[src/rtl/ledger_tx_driver.sv]
// Initiator side of the ledger transaction interface.
// Commands are buffered in a small FIFO and issued to the ledger core, which
// cannot stall. Responses come back a fixed number of cycles after issue. A
// shadow pipe pairs each response with the tag of the command that caused it.
// Issue is credit-limited, so the response FIFO always has room for every
// response still in flight.
// Stream handshakes: a beat transfers on a rising clk edge where valid and
// ready are both high. A producer holds valid and its payload steady until
// that edge. The s_*/m_* ledger ports carry no ready.
module ledger_tx_driver #(
    parameter int USER_WIDTH    = 10,
    parameter int BALANCE_WIDTH = 64,
    parameter int TAG_WIDTH     = 8,
    parameter int CMD_DEPTH     = 4,
    parameter int RSP_DEPTH     = 4
) (
    input  logic                     clk,
    input  logic                     rst_n,
    input  logic                     enable,
    input  logic                     cmd_valid,
    output logic                     cmd_ready,
    input  logic [TAG_WIDTH-1:0]     cmd_tag,
    input  logic                     cmd_opcode,
    input  logic [USER_WIDTH-1:0]    cmd_user_a,
    input  logic [USER_WIDTH-1:0]    cmd_user_b,
    input  logic [BALANCE_WIDTH-1:0] cmd_amount_0,
    input  logic [BALANCE_WIDTH-1:0] cmd_amount_1,
    output logic                     s_valid,
    output logic                     s_opcode,
    output logic [USER_WIDTH-1:0]    s_user_a,
    output logic [USER_WIDTH-1:0]    s_user_b,
    output logic [BALANCE_WIDTH-1:0] s_amount_0,
    output logic [BALANCE_WIDTH-1:0] s_amount_1,
    input  logic                     m_valid,
    input  logic                     m_success,
    input  logic [USER_WIDTH-1:0]    m_user_a,
    input  logic [USER_WIDTH-1:0]    m_user_b,
    input  logic [BALANCE_WIDTH-1:0] m_bal_a_0,
    input  logic [BALANCE_WIDTH-1:0] m_bal_a_1,
    input  logic [BALANCE_WIDTH-1:0] m_bal_b_0,
    input  logic [BALANCE_WIDTH-1:0] m_bal_b_1,
    output logic                     rsp_valid,
    input  logic                     rsp_ready,
    output logic [TAG_WIDTH-1:0]     rsp_tag,
    output logic                     rsp_success,
    output logic [BALANCE_WIDTH-1:0] rsp_bal_a_0,
    output logic [BALANCE_WIDTH-1:0] rsp_bal_a_1,
    output logic [BALANCE_WIDTH-1:0] rsp_bal_b_0,
    output logic [BALANCE_WIDTH-1:0] rsp_bal_b_1,
    output logic [31:0]              cnt_issued,
    output logic [31:0]              cnt_success,
    output logic [31:0]              cnt_fail,
    output logic                     err_protocol
);

    localparam int CPW = $clog2(CMD_DEPTH);
    localparam int RPW = $clog2(RSP_DEPTH);
    localparam logic [CPW:0] CMD_FULL = (CPW+1)'(CMD_DEPTH);
    localparam logic [RPW:0] RSP_FULL = (RPW+1)'(RSP_DEPTH);

    typedef struct packed {
        logic [TAG_WIDTH-1:0]     tag;
        logic                     opcode;
        logic [USER_WIDTH-1:0]    user_a;
        logic [USER_WIDTH-1:0]    user_b;
        logic [BALANCE_WIDTH-1:0] amount_0;
        logic [BALANCE_WIDTH-1:0] amount_1;
    } cmd_t;

    typedef struct packed {
        logic [TAG_WIDTH-1:0]     tag;
        logic                     success;
        logic [BALANCE_WIDTH-1:0] bal_a_0;
        logic [BALANCE_WIDTH-1:0] bal_a_1;
        logic [BALANCE_WIDTH-1:0] bal_b_0;
        logic [BALANCE_WIDTH-1:0] bal_b_1;
    } rsp_t;

    // Command FIFO storage and control
    cmd_t           cmd_mem [CMD_DEPTH];
    logic [CPW-1:0] cmd_wr_ptr;
    logic [CPW-1:0] cmd_rd_ptr;
    logic [CPW:0]   cmd_count;
    logic           cmd_full;
    logic           cmd_empty;
    logic           cmd_push;
    logic           ready_en;
    cmd_t           cmd_in;
    cmd_t           cmd_head;

    // Response FIFO storage and control
    rsp_t           rsp_mem [RSP_DEPTH];
    logic [RPW-1:0] rsp_wr_ptr;
    logic [RPW-1:0] rsp_rd_ptr;
    logic [RPW:0]   rsp_count;
    logic           rsp_full;
    logic           rsp_push;
    logic           rsp_pop;
    rsp_t           rsp_in;
    rsp_t           rsp_out;

    // Issue, credit and shadow pipe
    logic [RPW:0]                credit;
    logic                        credit_free;
    logic                        issue;
    logic [2:0]                  sh_valid;
    logic [2:0][TAG_WIDTH-1:0]   sh_tag;
    logic [2:0][USER_WIDTH-1:0]  sh_user_a;
    logic [2:0][USER_WIDTH-1:0]  sh_user_b;
    logic                        proto_err;

    assign cmd_full  = (cmd_count == CMD_FULL);
    assign cmd_empty = (cmd_count == '0);
    assign cmd_ready = ready_en && !cmd_full;
    assign cmd_push  = cmd_valid && cmd_ready;
    assign cmd_in    = {cmd_tag, cmd_opcode, cmd_user_a, cmd_user_b, cmd_amount_0, cmd_amount_1};
    assign cmd_head  = cmd_mem[cmd_rd_ptr];

    assign rsp_full  = (rsp_count == RSP_FULL);
    assign rsp_valid = (rsp_count != '0);
    assign rsp_pop   = rsp_valid && rsp_ready;
    assign rsp_push  = m_valid && !rsp_full;
    assign rsp_in    = {sh_tag[2], m_success, m_bal_a_0, m_bal_a_1, m_bal_b_0, m_bal_b_1};
    // Data outputs read as zero whenever no response is presented
    assign rsp_out   = rsp_valid ? rsp_mem[rsp_rd_ptr] : '0;

    assign rsp_tag     = rsp_out.tag;
    assign rsp_success = rsp_out.success;
    assign rsp_bal_a_0 = rsp_out.bal_a_0;
    assign rsp_bal_a_1 = rsp_out.bal_a_1;
    assign rsp_bal_b_0 = rsp_out.bal_b_0;
    assign rsp_bal_b_1 = rsp_out.bal_b_1;

    // A response leaving this cycle frees its slot at the same edge, so an
    // issue may reuse it; this keeps one issue per cycle with a full window.
    assign credit_free = rsp_pop && (credit != '0);
    assign issue       = enable && !cmd_empty && ((credit < RSP_FULL) || credit_free);

    assign proto_err = (m_valid != sh_valid[2])
                     || (m_valid && ((m_user_a != sh_user_a[2]) || (m_user_b != sh_user_b[2])))
                     || (m_valid && rsp_full);

    // Hold cmd_ready low through reset, open it one edge after release
    always_ff @(posedge clk or negedge rst_n) begin
        if (!rst_n) ready_en <= 1'b0;
        else        ready_en <= 1'b1;
    end

    // Command FIFO payload write
    always_ff @(posedge clk) begin
        if (cmd_push) cmd_mem[cmd_wr_ptr] <= cmd_in;
    end

    // Command FIFO pointers and occupancy; the pop is the issue itself
    always_ff @(posedge clk or negedge rst_n) begin
        if (!rst_n) begin
            cmd_wr_ptr <= '0;
            cmd_rd_ptr <= '0;
            cmd_count  <= '0;
        end else begin
            if (cmd_push) cmd_wr_ptr <= cmd_wr_ptr + 1'b1;
            if (issue)    cmd_rd_ptr <= cmd_rd_ptr + 1'b1;
            case ({cmd_push, issue})
                2'b10:   cmd_count <= cmd_count + 1'b1;
                2'b01:   cmd_count <= cmd_count - 1'b1;
                default: cmd_count <= cmd_count;
            endcase
        end
    end

    // Issue register toward the ledger; fields hold between issues
    always_ff @(posedge clk or negedge rst_n) begin
        if (!rst_n) begin
            s_valid    <= 1'b0;
            s_opcode   <= 1'b0;
            s_user_a   <= '0;
            s_user_b   <= '0;
            s_amount_0 <= '0;
            s_amount_1 <= '0;
        end else begin
            s_valid <= issue;
            if (issue) begin
                s_opcode   <= cmd_head.opcode;
                s_user_a   <= cmd_head.user_a;
                s_user_b   <= cmd_head.user_b;
                s_amount_0 <= cmd_head.amount_0;
                s_amount_1 <= cmd_head.amount_1;
            end
        end
    end

    // Shadow pipe: stage 0 lines up with s_valid, stage 2 with m_valid
    always_ff @(posedge clk or negedge rst_n) begin
        if (!rst_n) begin
            sh_valid  <= '0;
            sh_tag    <= '0;
            sh_user_a <= '0;
            sh_user_b <= '0;
        end else begin
            sh_valid  <= {sh_valid[1:0], issue};
            sh_tag    <= {sh_tag[1:0], cmd_head.tag};
            sh_user_a <= {sh_user_a[1:0], cmd_head.user_a};
            sh_user_b <= {sh_user_b[1:0], cmd_head.user_b};
        end
    end

    // Response FIFO payload write
    always_ff @(posedge clk) begin
        if (rsp_push) rsp_mem[rsp_wr_ptr] <= rsp_in;
    end

    // Response FIFO pointers and occupancy
    always_ff @(posedge clk or negedge rst_n) begin
        if (!rst_n) begin
            rsp_wr_ptr <= '0;
            rsp_rd_ptr <= '0;
            rsp_count  <= '0;
        end else begin
            if (rsp_push) rsp_wr_ptr <= rsp_wr_ptr + 1'b1;
            if (rsp_pop)  rsp_rd_ptr <= rsp_rd_ptr + 1'b1;
            case ({rsp_push, rsp_pop})
                2'b10:   rsp_count <= rsp_count + 1'b1;
                2'b01:   rsp_count <= rsp_count - 1'b1;
                default: rsp_count <= rsp_count;
            endcase
        end
    end

    // Credit tracks in-flight plus queued responses
    always_ff @(posedge clk or negedge rst_n) begin
        if (!rst_n) begin
            credit <= '0;
        end else begin
            case ({issue, credit_free})
                2'b10:   credit <= credit + 1'b1;
                2'b01:   credit <= credit - 1'b1;
                default: credit <= credit;
            endcase
        end
    end

    // Statistics counters and sticky protocol error
    always_ff @(posedge clk or negedge rst_n) begin
        if (!rst_n) begin
            cnt_issued   <= '0;
            cnt_success  <= '0;
            cnt_fail     <= '0;
            err_protocol <= 1'b0;
        end else begin
            if (issue) cnt_issued <= cnt_issued + 1'b1;
            if (m_valid && m_success)  cnt_success <= cnt_success + 1'b1;
            if (m_valid && !m_success) cnt_fail    <= cnt_fail + 1'b1;
            if (proto_err) err_protocol <= 1'b1;
        end
    end

endmodule

[config.mk]
export PLATFORM = ihp-sg13g2
export DESIGN_NAME = ledger_tx_driver
export DESIGN_NICKNAME = d
export VERILOG_FILES = /design/src/rtl/ledger_tx_driver.sv
export SDC_FILE = /design/constraint.sdc
export NUM_CORES = 2
export LEC_CHECK = 0
export ABC_AREA = 1
export BUFFER_PORTS_ARGS = -buffer_cell sg13g2_buf_2
export CORE_UTILIZATION = 45
export DETAILED_ROUTE_END_ITERATION = 10
export PLACE_DENSITY = 0.77
export SETUP_SLACK_MARGIN = 0.5
export SLEW_MARGIN = 25
export SYNTH_ARGS = -nofsm -noshare
export SYNTH_HDL_FRONTEND = slang
export SYNTH_SLANG_ARGS = --single-unit
export TNS_END_PERCENT = 100
[constraint.sdc]
create_clock -name clk -period 4.3 [get_ports clk]
set_input_delay 1.075 -clock clk [delete_from_list [all_inputs] [get_ports clk]]
set_output_delay 1.075 -clock clk [all_outputs]
set_load 0.01 [all_outputs]
==> out/results.ini <==
[layout]
drive_gt1_share_pct=10.3
final_util_pct=55.8
final_nets=13800
fin_area_um2=205000
diodes=0
num-fill-cells=19300
syn2layout_area_growth_pct=23.6

[clock_network]
cts_tree=built
clk_path_buf_depth=4
cts.htree.levels=6
ctsHoldBuffers=0
clk_pin_slew_worst_paths_ps=20
clock_sinks=2039
clock-root-buffer=buf_16
cts_buffers=336
clk_latency_ps=460

[placed_design]
dp_hpwl_um=283000
gp_congestion=0.594
place_ws_ps=481
placed_cell_area_um2=189000
portBuffers=953

[synthesis]
syn_area_per_cell_um2=16.6
synth_area_um2=166000
synth_top_cell_by_area=dfrbpq_1
synth_top_area_share_pct=60.3
ys_warn_count=1
ys_seq_elements=2039
netlist_instances=9949
synth_cell_type_count=27
synth_area_leaders=dfrbpq_1, o21ai_1, nand2_1, a21oi_1, buf_1
synth-seq-area-share_pct=60.3

[drt]
drc=0
antenna_left=0
vias=74900
dr.pass1.iters=5
via_per_inst=5.63
post_drt_wl_per_cell_um=27.1
route.metal4.wl_um=12300
drt-metal2-wl_um=183000
routed_wl_um=360000
detail_route.iter0.violations=4221
top_layer=Metal5
wl_metal3_um=165000

[global_route]
antenna_found_initial=2
grt_max_degree=17
grt_use_total_pct=10.8
grt_pass1_vias=75300
grt_pass1_wl_um=539000
grt_overflow_total=0

[timing]
hold_viol=0
rsz0062_at_grt=false
final_max_slew_viol_count=0
slew-limit-headroom_pct=67.0
fmax_mhz=285
worst_pin_slew_ps=826
fin_crit_sh_pct=81.6
final.setup.tns_ps=0
min_period_ps=3510
setup_viol=0
drv_fanout=1
fin_ws_ps=793
fin_skew_ps=16.9

[run_status]
violations=max-fanout violations
status=finished, violations left

[power_and_ir_drop]
p_per_area_nw_per_um2=383
p_total_mw=78.3
vdd_drop_max_mv=12.6
p_leak_nw=11500

[floorplanning]
taps=0
die_w_um=642
start_util_pct=45.2
die_h_um=642
core-area_um2=367000
io_pins=954
num_rows=160
dieArea_um2=412000

[worst_setup_path]
critPathRequiredTime_ps=4630
rr_worst_depth=19
arrival_ps=3840
end_kind=flop
crit_fanout=6
startpoint_type=input pin
critPathKind=in2reg

[job]
cap_violations=0

[min_path]
worstHoldPathType=reg2reg
hold_depth=0

-- path summary, 6_finish.rpt --
check,start,endpoint,slack [ps]
hold / removal,sh_user_a[10]$_DFF_PN0_,sh_user_a[20]$_DFF_PN0_,180
setup / recovery,m_success,cnt_fail[31]$_DFFE_PN0P_,790
min in group asynchronous,rst_n,s_amount_0[57]$_DFFE_PN0P_,900
setup reg to reg,cnt_issued[1]$_DFFE_PN0P_,cnt_issued[30]$_DFFE_PN0P_,1270
hold reg to reg,sh_user_a[10]$_DFF_PN0_,sh_user_a[20]$_DFF_PN0_,180
max in group asynchronous,rst_n,s_amount_1[30]$_DFFE_PN0P_,2210
-- routing by layer --
metal | up-vias | global-route usage, %
Metal5 | - | 0
Metal4 | 18 | 0.219
Metal3 | 1671 | 18.3
Metal2 | 33900 | 25.4
Metal1 | 39300 | -
-- power breakdown --
| part | internal, mW | total (mW) | switching (mW) |
|---|---|---|---|
| clock network | 11.4 | 17.2 | 5.78 |
| logic | 8.06 | 21.0 | 12.9 |
| registers | 37.3 | 40.1 | 2.81 |
| total | 56.8 | 78.3 | 21.5 |
-- synthesized netlist by cell type --
| cell type | number |
|---|---|
| a22oi_1 | 36 |
| nor2b_1 | 20 |
| nand2b_1 | 532 |
| nor2_2 | 2 |
| buf_2 | 3 |
| inv_1 | 893 |
| a21oi_1 | 742 |
| nand2_2 | 10 |
| nand4_1 | 20 |
| xor2_1 | 34 |
| nor3_1 | 11 |
| buf_1 | 755 |
| nor2_1 | 175 |
| nor2b_2 | 6 |
| o21ai_1 | 2354 |
| nand2_1 | 1790 |
| dfrbpq_1 | 2039 |
| nor4_1 | 7 |
| buf_4 | 4 |
| tiehi | 1 |
| xnor2_1 | 54 |
| inv_2 | 2 |
| nor3_2 | 9 |
| and2_1 | 3 |
| mux2_1 | 151 |
| buf_8 | 4 |
| nand3_1 | 292 |
-- timing repair --
action                     CTS  global route
resized for setup            0             3
setup buffers                0             0
setup endpoints to repair    0            30
-- critical path, cell delays in order --
cell,delay [ps]
buf_2,70
inv_1,160
nand2_1,240
nor3_1,210
nand4_1,270
nor3_2,170
nand4_1,260
nor3_2,190
nand3_1,270
nor3_2,210
nand3_1,240
nor2_1,180
nand3_1,170
nand2_1,70
nand2_1,50
-- through the flow --
stage / hold slack (ps) / std cells
after global placement: 184 / 13000
after detailed placement: 184 / 13000
after floorplan: 184 / 11600
after global routing: 167 / 13300
final: 181 / 13300
after CTS: 163 / 13300
-- registers in the layout, summed over array words and instances (netlist names) --
signal / cells
sh_valid: 3
cmd_mem: 628
rsp_count: 3
s_user_b: 10
ready_en: 1
s_amount_1: 64
cnt_fail: 32
cmd_wr_ptr: 2
cmd_count: 3
cnt_issued: 32
rsp_rd_ptr: 2
credit: 3
s_amount_0: 64
s_user_a: 10
sh_user_b: 30
sh_tag: 16
s_opcode: 1
cmd_rd_ptr: 2
rsp_in: 8
sh_user_a: 30
rsp_wr_ptr: 2
rsp_mem: 1060
cnt_success: 32
err_protocol: 1
-- kinds of logic (layout without fill, tap and decap cells) --
group / Yosys count / in the layout / share of synthesized area, %
xor+xnor: 88 / 88 / 0.771
compound gates: 3132 / 3132 / 17.2
other cells: 1 / 1689 / 0.00438
buf+inv: 1661 / 3339 / 6.36
mux: 151 / 151 / 1.65
simple gates: 2877 / 2877 / 13.7
flops: 2039 / 2039 / 60.3
-- cells in the final DEF (no fill, tap or decap) --
cell type / count
nand2_1: 1790
inv_1: 892
inv_2: 4
o21ai_1: 2354
buf_1: 1105
nor3_1: 11
nor2b_2: 6
nand3_1: 292
buf_16: 338
tiehi: 1689
buf_2: 992
nand4_1: 20
a21oi_1: 742
xor2_1: 34
nand2_2: 10
nor3_2: 9
buf_4: 4
nor4_1: 7
xnor2_1: 54
buf_8: 4
a22oi_1: 36
and2_1: 3
nand2b_1: 532
nor2_2: 2
mux2_1: 151
nor2b_1: 20
dfrbpq_1: 2039
nor2_1: 175
-- final cells by class --
class	instances	area (um2)	share of cell area (%)
Inverter	895	4880	2.38
Tie cell	1689	12300	5.99
Timing Repair Buffer	2106	17200	8.41
Clock inverter	1	5.44	0.00266
Multi-Input combinational cell	6248	55200	27.0
Clock buffer	337	15300	7.47
Sequential cell	2039	99900	48.8
Note: power is estimated with default switching activity, not from simulation.
